File: config.mk
export PLATFORM = ihp-sg13g2
export DESIGN_NAME = sk9822_rx_decoder
export DESIGN_NICKNAME = d
export VERILOG_FILES = /design/src/rtl/sk9822_rx_decoder.sv
export SDC_FILE = /design/constraint.sdc
export NUM_CORES = 1
export LEC_CHECK = 0
export BUFFER_PORTS_ARGS = -buffer_cell sg13g2_buf_2
export CORE_ASPECT_RATIO = 0.6
export CORE_UTILIZATION = 60
export CTS_BUF_LIST = sg13g2_buf_2 sg13g2_buf_4 sg13g2_buf_8
export CTS_CLUSTER_SIZE = 7
export DETAILED_ROUTE_END_ITERATION = 16
export GPL_TIMING_DRIVEN = 0
export PLACE_DENSITY_LB_ADDON = 0.15
export SLEW_MARGIN = 0
export SYNTH_ARGS = -nofsm -noshare
export SYNTH_HDL_FRONTEND = slang
export SYNTH_SLANG_ARGS = --single-unit
File: constraint.sdc
create_clock -name clk -period 2.7 [get_ports clk]
set_clock_uncertainty 0.05 [all_clocks]
set_input_delay 0 -clock clk [delete_from_list [all_inputs] [get_ports clk]]
set_output_delay 0 -clock clk [all_outputs]
set_load 0.05 [all_outputs]
File: src/rtl/sk9822_rx_decoder.sv
// SK9822 link monitor: oversamples cko/sdo, checks start/LED/end frame structure
// and decodes each LED word into brightness and B/G/R fields.
module sk9822_rx_decoder #(
   parameter int NUM_LED     = 8,
   parameter int TIMEOUT_CYC = 4096
) (
   input  logic                       clk,
   input  logic                       rst,
   input  logic                       cko_i,
   input  logic                       sdo_i,
   output logic                       led_valid,
   output logic [$clog2(NUM_LED)-1:0] led_idx,
   output logic [4:0]                 led_bright,
   output logic [7:0]                 led_b,
   output logic [7:0]                 led_g,
   output logic [7:0]                 led_r,
   output logic                       frame_done,
   output logic                       frame_err,
   output logic [1:0]                 err_code
);
   localparam int IDX_W = $clog2(NUM_LED);
   localparam int CNT_W = $clog2(NUM_LED + 1);
   localparam int TO_W  = $clog2(TIMEOUT_CYC);

   typedef enum logic [1:0] {HUNT, SOF, LED, EOFR} state_e;

   state_e           state_q;
   logic             cko_s1_q, cko_s2_q, cko_s3_q, sdo_s1_q, sdo_s2_q;
   logic [5:0]       zero_cnt_q;
   logic [31:0]      word_q;
   logic [4:0]       bit_cnt_q;
   logic [CNT_W-1:0] led_cnt_q;
   logic [TO_W-1:0]  idle_cnt_q;
   logic             word_rdy_q;

   logic             cko_edge, bit_in, in_frame, timeout;
   logic [CNT_W-1:0] led_cnt_d;

   assign cko_edge  = cko_s2_q & ~cko_s3_q;
   assign bit_in    = sdo_s2_q;
   assign in_frame  = (state_q == LED) || (state_q == EOFR);
   assign led_cnt_d = led_cnt_q + CNT_W'(1);
   // A cko edge in the terminal-count cycle keeps the frame alive.
   assign timeout   = in_frame && !cko_edge && !word_rdy_q &&
                      (idle_cnt_q == TO_W'(TIMEOUT_CYC - 1));

   always_ff @(posedge clk or posedge rst) begin
      if (rst) begin
         state_q    <= HUNT;
         cko_s1_q   <= 1'b0;
         cko_s2_q   <= 1'b0;
         cko_s3_q   <= 1'b0;
         sdo_s1_q   <= 1'b0;
         sdo_s2_q   <= 1'b0;
         zero_cnt_q <= '0;
         word_q     <= '0;
         bit_cnt_q  <= '0;
         led_cnt_q  <= '0;
         idle_cnt_q <= '0;
         word_rdy_q <= 1'b0;
         led_valid  <= 1'b0;
         led_idx    <= '0;
         led_bright <= '0;
         led_b      <= '0;
         led_g      <= '0;
         led_r      <= '0;
         frame_done <= 1'b0;
         frame_err  <= 1'b0;
         err_code   <= '0;
      end else begin
         cko_s1_q   <= cko_i;
         cko_s2_q   <= cko_s1_q;
         cko_s3_q   <= cko_s2_q;
         sdo_s1_q   <= sdo_i;
         sdo_s2_q   <= sdo_s1_q;
         led_valid  <= 1'b0;
         frame_done <= 1'b0;
         frame_err  <= 1'b0;
         word_rdy_q <= 1'b0;
         idle_cnt_q <= (in_frame && !cko_edge) ? idle_cnt_q + TO_W'(1) : '0;

         if (timeout) begin
            frame_err  <= 1'b1;
            err_code   <= 2'd3;
            state_q    <= HUNT;
            zero_cnt_q <= '0;
         end else if (word_rdy_q) begin
            // Word assembled on the previous edge; judge it one cycle later.
            zero_cnt_q <= '0;
            if (state_q == LED) begin
               if (word_q[31:29] == 3'b111) begin
                  led_valid  <= 1'b1;
                  led_idx    <= led_cnt_q[IDX_W-1:0];
                  led_bright <= word_q[28:24];
                  led_b      <= word_q[23:16];
                  led_g      <= word_q[15:8];
                  led_r      <= word_q[7:0];
                  led_cnt_q  <= led_cnt_d;
                  if (led_cnt_d == CNT_W'(NUM_LED)) state_q <= EOFR;
               end else begin
                  frame_err <= 1'b1;
                  err_code  <= 2'd1;
                  state_q   <= HUNT;
               end
            end else begin
               if (&word_q) begin
                  frame_done <= 1'b1;
               end else begin
                  frame_err <= 1'b1;
                  err_code  <= 2'd2;
               end
               state_q <= HUNT;
            end
         end else if (cko_edge) begin
            case (state_q)
               HUNT: begin
                  if (bit_in) begin
                     zero_cnt_q <= '0;
                  end else begin
                     if (zero_cnt_q != 6'd32) zero_cnt_q <= zero_cnt_q + 6'd1;
                     if (zero_cnt_q == 6'd31) state_q <= SOF;
                  end
               end
               SOF: begin
                  if (bit_in) begin
                     word_q    <= 32'd1;
                     bit_cnt_q <= 5'd1;
                     led_cnt_q <= '0;
                     state_q   <= LED;
                  end
               end
               default: begin
                  word_q     <= {word_q[30:0], bit_in};
                  bit_cnt_q  <= bit_cnt_q + 5'd1;
                  word_rdy_q <= (bit_cnt_q == 5'd31);
               end
            endcase
         end
      end
   end
endmodule
==> key figures, run 1 <==
Yosys
  • Seq cells post-synth: 104
  • Post-synthesis compound-gate area fraction: 8.86%
  • Syn Nets: around 410
  • Yosys cell types: 32
  • Mean Syn Cell Area: between 20 and 25 µm²
  • Synthesized area: between 8000 and 9000 µm²
  • Post-synthesis simple-gate area fraction: 16.0%
  • Multiplexer area fraction after synthesis: under 10%
  • XOR/XNOR Fraction of Synth Area: 1.96%
  • Synth warnings: 1
  • Largest family of logic cells by synthesized area: simple AND/OR/NAND/NOR gates
  • Seq/Total Area, Yosys: 62.5%
  • Cells after synthesis: slightly above 400

Clock tree
  • Clock sink count: 104
  • Maximum level of the CTS H-tree: 4
  • PostCTS Resize Cnt: 0
  • Root Buffer: buf_8
  • Max Root-Sink Buffers: 2
  • Reg clk slew, reported paths: 0.03 ns
  • TritonCTS clock tree: done
  • Clock insertion delay at the later pin of the skew report: 0.23 ns
  • Post-CTS setup buffer count: 0
  • Cts bufs inserted: 17

Power
  • Max IR drop VDD: 2.72 mV
  • Power Density: 322 nW/µm²
  • Total power: between 2000 and 3000 µW
  • P_leak: roughly 0.29 µW

GRT
  • Most Used Layer, Global Route: Metal2
  • GR Util All Layers: 8.12%
  • First-pass GRT wire length: 21900 µm
  • Number of antenna violations at the first check in global routing: 0
  • Number of global-route vias before repair: 3455
  • Largest net degree at the start of global routing: 17
  • Metal4 Use GR: 0%
  • Metal2 Use GR: 17.9%
  • Overflow after GRT: 0
  • GR Layer Usage Metal3: 14.8%

Routing
  • WL final: roughly 13000 µm
  • Drc violations: 0
  • Detailed-route via count: 3258
  • TritonRoute pass-1 iters: 4
  • DRT antenna net count: 0
  • Detail-routed via count per cell: 6.43
  • 1st-iter DRT viols: 169
  • Wirelength per Cell: between 20 and 30 µm
  • DRT Metal2 WL: between 6000 and 7000 µm
  • Metal3 WL: 6680 µm
  • DR WL Metal4: 183 µm

Timing
  • Final setup violation count: 0
  • Final hold viol count: 0
  • Pins over their fanout limit: 1
  • Maximum clock rate: 595 MHz
  • Slew headroom: 88.1%
  • Hold WS: 0.143 ns
  • RSZ-0062 raised after global routing: false
  • Fin crit share: 62.3%
  • Tightest Pin Transition: ~0.30 ns
  • Slew Limit Fails: 0
  • Crit path time final: between 1.5 and 2 ns

Job
  • Max-cap violations: 0

Worst setup path
  • Crit path DAT: 1.74 ns
  • Setup CP Type: flop to flop
  • CP required: 2.76 ns
  • Crit end category: flop
  • CP startpoint kind: flop
  • Max Fanout on Critical Path: 8

Place
  • # port buffers: 40
  • Placer Congestion: 0.478
  • Placed insts: 480
  • Dpl hpwl: 9850 µm

Floorplanning
  • Io pins: between 40 and 50
  • Die X: 185 µm
  • Row cnt: 23
  • Total core area: roughly 13000 µm²
  • Tap cells: 0
  • Die area: ~23000 µm²
  • Initial core utilization: 62.6%
  • Die Ht: ~130 µm

Cells and area
  • Diode count: 0
  • Area Growth Syn to Fin: 13.6%
  • Multi-input logic area: 2750 µm²
  • Non-filler cells, final: a little over 500
  • Final Util: between 70% and 80%
  • Fill count: 570
  • Total Nets Final: 505
  • Share of layout cells above drive strength 1: ~14%
  • Sequential Area: 5090 µm²

Status
  • Outcome: finished, violations left
  • Failing checks: max-fanout violations

Min path
  • Worst hold-check path type: flop to flop
==> final cells by class <==
class                   instances  area share (%)
multi-input cells             269            29.7
flip-flops and latches        104            55.0
clock inverters                 8           0.470
plain buffers                  22            2.72
clock buffers                  17            4.33
repair buffers                 79            7.17
inverters                       8           0.607
==> per-layer routing <==
metal   vias up  part of all wire [%]
Metal1     1669                     -
Metal2     1544                    48
Metal3       45                    51
Metal4        0                   1.4
Metal5        -                     0
==> cell usage in the layout (no fill, tap or decap) <==
cell,instances
dlygate4sd3_1,2
nand2b_1,5
a21oi_1,15
nor2b_1,1
buf_8,21
xor2_1,8
buf_2,43
nor2_1,23
or2_1,1
a21o_1,6
nor4_1,3
or4_1,3
dfrbpq_1,104
mux2_1,31
nor3_2,2
nand2_1,74
nor2_2,1
and2_1,3
and3_1,1
a22oi_1,1
and4_1,5
nand3b_1,3
nand3_1,10
inv_1,15
and4_2,1
buf_4,3
buf_1,49
or3_1,4
inv_8,1
xnor2_1,3
nor3_1,1
nand4_1,9
o21ai_1,55
==> registers in the layout (all words and copies together), names as in the netlist, 2 cells and up <==
name and flops:
led_idx 3, led_bright 5, zero_cnt_q 6, word_q 32, bit_cnt_q 5, led_b 8, led_g 8, state_q 2
led_cnt_q 4, err_code 2, idle_cnt_q 12, led_r 8
==> final timing paths <==
| path | end | from | slack (ns) | cells past startpoint |
|---|---|---|---|---|
| worst max-delay path | state_q[0] | word_rdy_q | 1.02 | 10 |
| worst max register to register | state_q[0] | word_rdy_q | 1.02 | 10 |
| min in group asynchronous | zero_cnt_q[5] | rst | 0.19 | 4 |
| worst min register to register | cko_s2_q | cko_s1_q | 0.14 | 0 |
| max in group asynchronous | word_q[20] | rst | 1.77 | 6 |
| worst min-delay path | cko_s2_q | cko_s1_q | 0.14 | 0 |
==> cells in the mapped netlist, drive strengths merged <==
cell type	instances	share of area, %
a21o	6	0.93
a21oi	15	1.7
a22oi	1	0.13
and2	3	0.33
and3	1	0.16
and4	6	1.1
buf	22	3.1
dfrbpq	104	63
inv	8	0.69
mux2	31	6.9
nand2	74	6.6
nand2b	5	0.56
nand3	10	1.1
nand3b	3	0.47
nand4	9	1.2
nor2	24	2.2
nor2b	1	0.11
nor3	3	0.51
nor4	3	0.40
o21ai	55	6.1
or2	1	0.11
or3	4	0.62
or4	3	0.53
xnor2	3	0.53
xor2	8	1.4
==> per-stage QoR <==
| stage | setup WS (ns) | cell area (µm²) | TNS, ns |
|---|---|---|---|
| floorplan | 0.654 | 8150 | 0 |
| global placement | -0.0129 | 8510 | -0.250 |
| detailed placement | 1.05 | 8780 | 0 |
| CTS | 1.04 | 9260 | 0 |
| global route | 0.888 | 9260 | 0 |
| finish | 1.02 | 9260 | 0 |
==> worst max-delay path, cell delays in order, from the launching register on <==
cell      delay (ns)
dfrbpq_1        0.19
buf_8           0.07
buf_1           0.15
nand4_1         0.28
or2_1           0.17
buf_4           0.10
buf_8           0.08
buf_1           0.17
nor3_2          0.14
a21oi_1         0.07
nor3_2          0.07
==> what timing repair did <==
action / CTS / global route
hold buffers: 2 / 0
hold endpoints to repair: 2 / 0
endpoints found under the setup margin: 0 / 0
==> report_power, final <==
group | internal, µW | total, µW | switching [µW]
sequential | 2090 | 2100 | 7.57
combinational | 12.8 | 42.5 | 29.7
clock | 468 | 837 | 369
total | 2570 | 2980 | 406
==> cells by family (layout without fill, tap and decap cells) <==
group | after synthesis | in the layout
AOI/OAI and AO/OA | 77 | 77
buffers and inverters | 30 | 134
DFF | 104 | 104
xor gates and xnor gates | 11 | 11
and+or+nand+nor | 150 | 150
muxes | 31 | 31
No activity file was read; power rests on OpenSTA's default activity.
==> run 2, diff against run 1 <==
==> constraint.sdc (replaced) <==
create_clock -name clk -period 1.68 [get_ports clk]
set_clock_uncertainty 0.05 [all_clocks]
set_input_delay 0 -clock clk [delete_from_list [all_inputs] [get_ports clk]]
set_output_delay 0 -clock clk [all_outputs]
set_load 0.05 [all_outputs]
==> run 2 against run 1 <==
  * Cell area increased by 0.18%
  * Final cell count increased by 0.39%
  * First-iteration DRC count increased by 7.7%
  * Count of clock-buffer cells in the layout unchanged
  * Utilization increased by 0.13 points
  * The run still ends with max-fanout violations unresolved
  * Largest cell class unchanged
  * Wire length increased by 2.4%
==> key figures, run 2 (same netlist as run 1, synthesis figures left out) <==
Cells and area
  • Share of layout cells above drive strength 1: 14.3% (+0.14 points)
  • Final Util: 71.2% (+0.13 points)
  • Biggest regs: word_q: 32 flops, idle_cnt_q: 12 flops
  • Most frequent cells in the layout: dfrbpq_1, nand2_1, o21ai_1
  • Max FFs per register: 32 (unchanged)
  • Non-filler cells, final: 509 (+0.39%)
  • Design area: 9280 µm² (+0.18%)
  • Diode count: 0 (unchanged)
  • Total Nets Final: 507 (+0.40%)
  • Largest reg by FF count: word_q
  • Area Growth Syn to Fin: 13.8%
  • Commonest non-fill, non-tap cell in the layout: dfrbpq_1

Clock tree
  • Cts bufs inserted: 17 (unchanged)
  • Reg clk slew, reported paths: 0.03 ns (about the same)
  • TritonCTS clock tree: done
  • Clock insertion delay at the later pin of the skew report: 0.23 ns (about the same)
  • Maximum level of the CTS H-tree: 4 (unchanged)
  • Clock sink count: 104 (unchanged)
  • Max Root-Sink Buffers: 2 (unchanged)
  • Root Buffer: buf_8

Place
  • # port buffers: 40 (unchanged)
  • Placement Cell Area: 8780 µm² (about the same)
  • Placed insts: 480 (unchanged)
  • Placer Congestion: 0.478 (about the same)
  • Dpl ws: 0.0653 ns (-0.987 ns)
  • Dpl hpwl: 10000 µm (+1.8%)

Timing
  • Maximum clock rate: 654 MHz (+10%)
  • Setup TNS: 0 ns (unchanged)
  • Tightest Pin Transition: 0.286 ns (-0.0129 ns)
  • Crit path time final: 1.53 ns (-0.153 ns)
  • Slew Limit Fails: 0 (unchanged)
  • Final WS setup: 0.151 ns (-0.867 ns)
  • RSZ-0062 raised after global routing: false
  • Pins over their fanout limit: 1 (unchanged)
  • Final setup violation count: 0 (unchanged)
  • Slew headroom: 88.6% (+0.51 points)
  • Fin crit share: 91.0% (+29 points)
  • Final hold viol count: 0 (unchanged)

GRT
  • Number of antenna violations at the first check in global routing: 0 (unchanged)
  • Number of global-route vias before repair: 3393 (-1.8%)
  • Largest net degree at the start of global routing: 17 (unchanged)
  • Overflow after GRT: 0 (unchanged)
  • GR Util All Layers: 8.16% (+0.043 points)
  • First-pass GRT wire length: 21800 µm (-0.43%)

Routing
  • Detailed-route via count: 3296 (+1.2%)
  • 1st-iter DRT viols: 182 (+7.7%)
  • WL final: 13500 µm (+2.4%)
  • DRT antenna net count: 0 (unchanged)
  • TritonRoute pass-1 iters: 4 (unchanged)
  • Drc violations: 0 (unchanged)
  • Detail-routed via count per cell: 6.48 (+0.77%)
  • Wirelength per Cell: 26.4 µm (+2.0%)

Worst setup path
  • Crit end category: flop
  • CP startpoint kind: flop
  • FF-to-FF Start: word_rdy_q
  • Setup CP Type: flop to flop
  • Max Fanout on Critical Path: 8 (unchanged)
  • CP required: 1.74 ns (-1.02 ns)
  • R2r setup slk: 0.15 ns (-0.87 ns)
  • R2r endpoint: state_q[0]
  • Crit path DAT: 1.59 ns (-0.15 ns)
  • FF-to-FF path depth: 10 (unchanged)

Min path
  • Critical hold path startpoint: sdo_s1_q
  • Worst hold-check path type: flop to flop
  • Worst-case hold path end point: bit_in
  • Hold Path Cell Cnt: 0 (unchanged)

Power
  • Max IR drop VDD: 8.05 mV (+200%)
  • P_leak: 0.289 µW (-1.5%)
  • Power Density: 515 nW/µm² (+60%)

Floorplanning
  • Total core area: 13000 µm² (unchanged)
  • Initial core utilization: 62.6% (unchanged)
  • Die X: 185 µm (unchanged)
  • Die area: 23200 µm² (unchanged)
  • Row cnt: 23 (unchanged)
  • Tap cells: 0 (unchanged)
  • Die Ht: 125 µm (unchanged)
  • Io pins: 41 (unchanged)

Status
  • Failing checks: max-fanout violations
  • Outcome: finished, violations left

Job
  • Max-cap violations: 0 (unchanged)
[run 2: cell count changes in the layout (fill, tap and decap cells not counted), sizes merged]
cell / change
buf: +2
[run 2: timing repair]
action,in CTS,in global routing
setup endpoints to repair,0,13
hold buffers,2,0
setup buffers,0,2
resized for setup,0,0
hold endpoints to repair,2,0
[run 2: cell type report]
class / instances / area, µm²
clock buffer: 17 / 401
sequential: 104 / 5090
inverter: 8 / 58.1
multi-input combinational: 269 / 2750
buffer: 22 / 252
timing repair buffer: 81 / 679
fill: 591 / 3740
clock inverter: 8 / 43.5
[run 2: worst max path at each step]
stage,from,to,slack [ns],depth (start not counted)
floorplan,idle_cnt_q[0],err_code[0],0.48,7
global placement,rst,led_b[4],0.12,2
detailed placement,word_rdy_q,state_q[0],0.07,10
CTS,word_rdy_q,state_q[0],0.06,10
global route,word_rdy_q,state_q[0],0.05,10
finish,word_rdy_q,state_q[0],0.15,10
[run 2: worst max-delay path: stages (launching register included)]
cell and delay, ns:
dfrbpq_1 0.19, buf_8 0.07, buf_1 0.15, nand4_1 0.18, or2_1 0.15, buf_4 0.10, buf_8 0.08, buf_1 0.17
nor3_2 0.13, a21oi_1 0.06, nor3_2 0.07
[run 2: stage by stage]
stage / power, µW / hold WS, ns
floorplan: 3450 / -0.0178
global placement: 3460 / 0.0408
detailed placement: 3470 / 0.0411
CTS: 4790 / 0.143
global route: 4900 / 0.146
finish: 4780 / 0.143
[run 2: power breakdown]
group	total (µW)	switching (µW)	internal, µW
sequential	3370	10.9	3360
clock	1330	583	752
combinational	68.3	47.7	20.5
total	4780	641	4130
[run 2: routing by layer]
metal | vias up | GRT usage, % | wire, µm
Metal1 | 1678 | - | -
Metal2 | 1545 | 18.9 | 6510
Metal3 | 73 | 14.0 | 6570
Metal4 | 0 | 0.251 | 368
Metal5 | - | 0 | 0
==> run 3, diff against run 2 <==
--- a/config.mk
+++ b/config.mk
@@ -13,6 +13,7 @@
 export DETAILED_ROUTE_END_ITERATION = 16
 export GPL_TIMING_DRIVEN = 0
 export PLACE_DENSITY_LB_ADDON = 0.15
+export SETUP_SLACK_MARGIN = 0.4
 export SLEW_MARGIN = 0
 export SYNTH_ARGS = -nofsm -noshare
 export SYNTH_HDL_FRONTEND = slang
==> run 3 against run 2 <==
  * The run still ends with max-fanout violations unresolved
  * Hold slack barely moved
  * Setup slack improved by 0.26 ns
  * Fmax rose by 20%
  * Sequential power barely moved
  * Register-to-register slack improved by 0.26 ns
  * Critical path type unchanged
  * Critical endpoint unchanged
  * Largest cell class unchanged
  * Highest routed layer is now Metal5
==> key figures, run 3 (same netlist as run 1, synthesis figures left out) <==
Timing
  • Final hold viol count: 0 (unchanged)
  • Final WS setup: 0.408 ns (+0.256 ns)
  • Crit path time final: 1.27 ns (-0.256 ns)
  • Tightest Pin Transition: 0.250 ns (-0.0362 ns)
  • Maximum clock rate: 786 MHz (+20%)
  • RSZ-0062 raised after global routing: true
  • Setup TNS: 0 ns (unchanged)
  • Final setup violation count: 0 (unchanged)
  • Pins over their fanout limit: 1 (unchanged)
  • Slew Limit Fails: 0 (unchanged)
  • Slew headroom: 90.0% (+1.4 points)
  • Fin crit share: 75.7% (-15 points)

Cells and area
  • Most frequent cells in the layout: dfrbpq_1, nand2_1, o21ai_1
  • Largest reg by FF count: word_q
  • Max FFs per register: 32 (unchanged)
  • Non-filler cells, final: 531 (+4.3%)
  • Diode count: 0 (unchanged)
  • Design area: 9630 µm² (+3.9%)
  • Multi-input logic area: 2780 µm² (+1.1%)
  • Commonest non-fill, non-tap cell in the layout: dfrbpq_1
  • Fill count: 542 (-8.3%)
  • Biggest regs: word_q: 32 flops, idle_cnt_q: 12 flops
  • Area Growth Syn to Fin: 18.2%
  • Share of layout cells above drive strength 1: 21.5% (+7.1 points)
  • Sequential Area: 5120 µm² (+0.57%)
  • Total Nets Final: 529 (+4.3%)

Worst setup path
  • Crit end category: flop
  • CP required: 1.74 ns (about the same)
  • Critical Path Source: word_rdy_q
  • Setup CP Type: flop to flop
  • Slowest stage cell, crit path: dfrbpq_1
  • WP buf/inv: 5 (unchanged)
  • Max Fanout on Critical Path: 8 (unchanged)
  • Delay-heaviest family, CP: buffers and inverters
  • Crit path DAT: 1.33 ns (-0.26 ns)
  • CP peak stage delay: 0.19 ns (about the same)
  • CP startpoint kind: flop
  • FF-to-FF Start: word_rdy_q
  • CP Cell Sequence: buf_8, buf_16, nand4_1, or2_1, buf_4, buf_8, buf_4, nor3_2, a21oi_1, nor3_2

Routing
  • WL final: 14000 µm (+3.8%)
  • Detailed-route via count: 3393 (+2.9%)
  • Wirelength per Cell: 26.3 µm (-0.52%)
  • DRT antenna net count: 0 (unchanged)
  • Detail-routed via count per cell: 6.39 (-1.3%)
  • Drc violations: 0 (unchanged)
  • TritonRoute pass-1 iters: 4 (unchanged)
  • 1st-iter DRT viols: 184 (+1.1%)

Clock tree
  • TritonCTS clock tree: done
  • Maximum level of the CTS H-tree: 4 (unchanged)
  • Max Root-Sink Buffers: 2 (unchanged)
  • Clock insertion delay at the later pin of the skew report: 0.23 ns (about the same)
  • Cts bufs inserted: 17 (unchanged)
  • Reg clk slew, reported paths: 0.03 ns (about the same)
  • Clock sink count: 104 (unchanged)
  • Root Buffer: buf_8

GRT
  • Number of global-route vias before repair: 3433 (+1.2%)
  • GR Util All Layers: 8.35% (+0.19 points)
  • Overflow after GRT: 0 (unchanged)
  • First-pass GRT wire length: 22400 µm (+2.5%)
  • Number of antenna violations at the first check in global routing: 0 (unchanged)
  • Largest net degree at the start of global routing: 17 (unchanged)

Min path
  • Worst hold-check path type: flop to flop
  • Critical hold path startpoint: sdo_s1_q

Status
  • Outcome: finished, violations left
  • Failing checks: max-fanout violations

Power
  • Total power: 4780 µW (+0.14%)
  • Max IR drop VDD: 4.15 mV (-48%)
  • P_leak: 0.280 µW (-3.3%)
  • Power Density: 496 nW/µm² (-3.6%)

Floorplanning
  • Row cnt: 23 (unchanged)
  • Die X: 185 µm (unchanged)
  • Tap cells: 0 (unchanged)
  • Io pins: 41 (unchanged)
  • Total core area: 13000 µm² (unchanged)
  • Die area: 23200 µm² (unchanged)
  • Die Ht: 125 µm (unchanged)
  • Initial core utilization: 62.6% (unchanged)

Place
  • Placer Congestion: 0.478 (unchanged)
  • Placed insts: 480 (unchanged)
  • Dpl ws: 0.0653 ns (unchanged)
  • Dpl hpwl: 10000 µm (unchanged)
  • Placement Cell Area: 8780 µm² (unchanged)
  • # port buffers: 40 (unchanged)

Job
  • Max-cap violations: 0 (unchanged)
run 3: changes by cell type in the layout (fill, tap and decap cells not counted), sizes merged:
| cell | before | now |
|---|---|---|
| buf | 118 | 140 |
run 3: path summary, 6_finish.rpt:
path                                      end  slack [ns]  cells after the start
worst max-delay path               state_q[0]        0.41                     10
worst min-delay path                   bit_in        0.14                      0
worst max register to register     state_q[0]        0.41                     10
worst min register to register         bit_in        0.14                      0
max in group asynchronous            led_b[2]        0.78                      6
min in group asynchronous       zero_cnt_q[5]        0.21                      4
run 3: power by group:
group	switching [µW]	total, µW	internal (µW)
clock	585	1340	752
combinational	48.7	71.6	22.8
sequential	11.0	3370	3360
run 3: through the flow:
stage | hold WS (ns) | util, %
2_1_floorplan | -0.0178 | -
3_3_place_gp | 0.0408 | 65.4
3_5_place_dp | 0.0411 | 67.5
4_1_cts | 0.143 | 72.5
5_1_grt | 0.146 | 74.0
6_report | 0.143 | 74.0
run 3: routing by layer:
metal / GRT usage, % / routed length (µm) / vias up
Metal4: 0.232 / 439 / 2
Metal1: - / - / 1720
Metal2: 19.6 / 6820 / 1587
Metal3: 14.2 / 6700 / 84
Metal5: 0 / 3 / -
run 3: worst reg2reg max path, stage by stage (launching register included):
cell and delay (ns):
dfrbpq_1 0.19, buf_8 0.08, buf_16 0.07, nand4_1 0.11, or2_1 0.13, buf_4 0.10
buf_8 0.09, buf_4 0.10, nor3_2 0.11, a21oi_1 0.07, nor3_2 0.07
run 3: cell type report:
type	count	share of cell area [%]
clock inverters	8	0.452
clock buffers	17	4.16
inverters	8	0.603
multi-input cells	269	28.8
plain buffers	22	2.73
repair buffers	103	10.1
flip-flops and latches	104	53.2
run 3: repair_timing:
action | 4_1_cts | 5_1_grt
endpoints found under the hold margin | 2 | 0
hold buffers | 2 | 0
pin swaps | 6 | 9
gates resized for setup | 26 | 29
cloned | 0 | 0
setup buffers | 13 | 11
endpoints found under the setup margin | 78 | 45
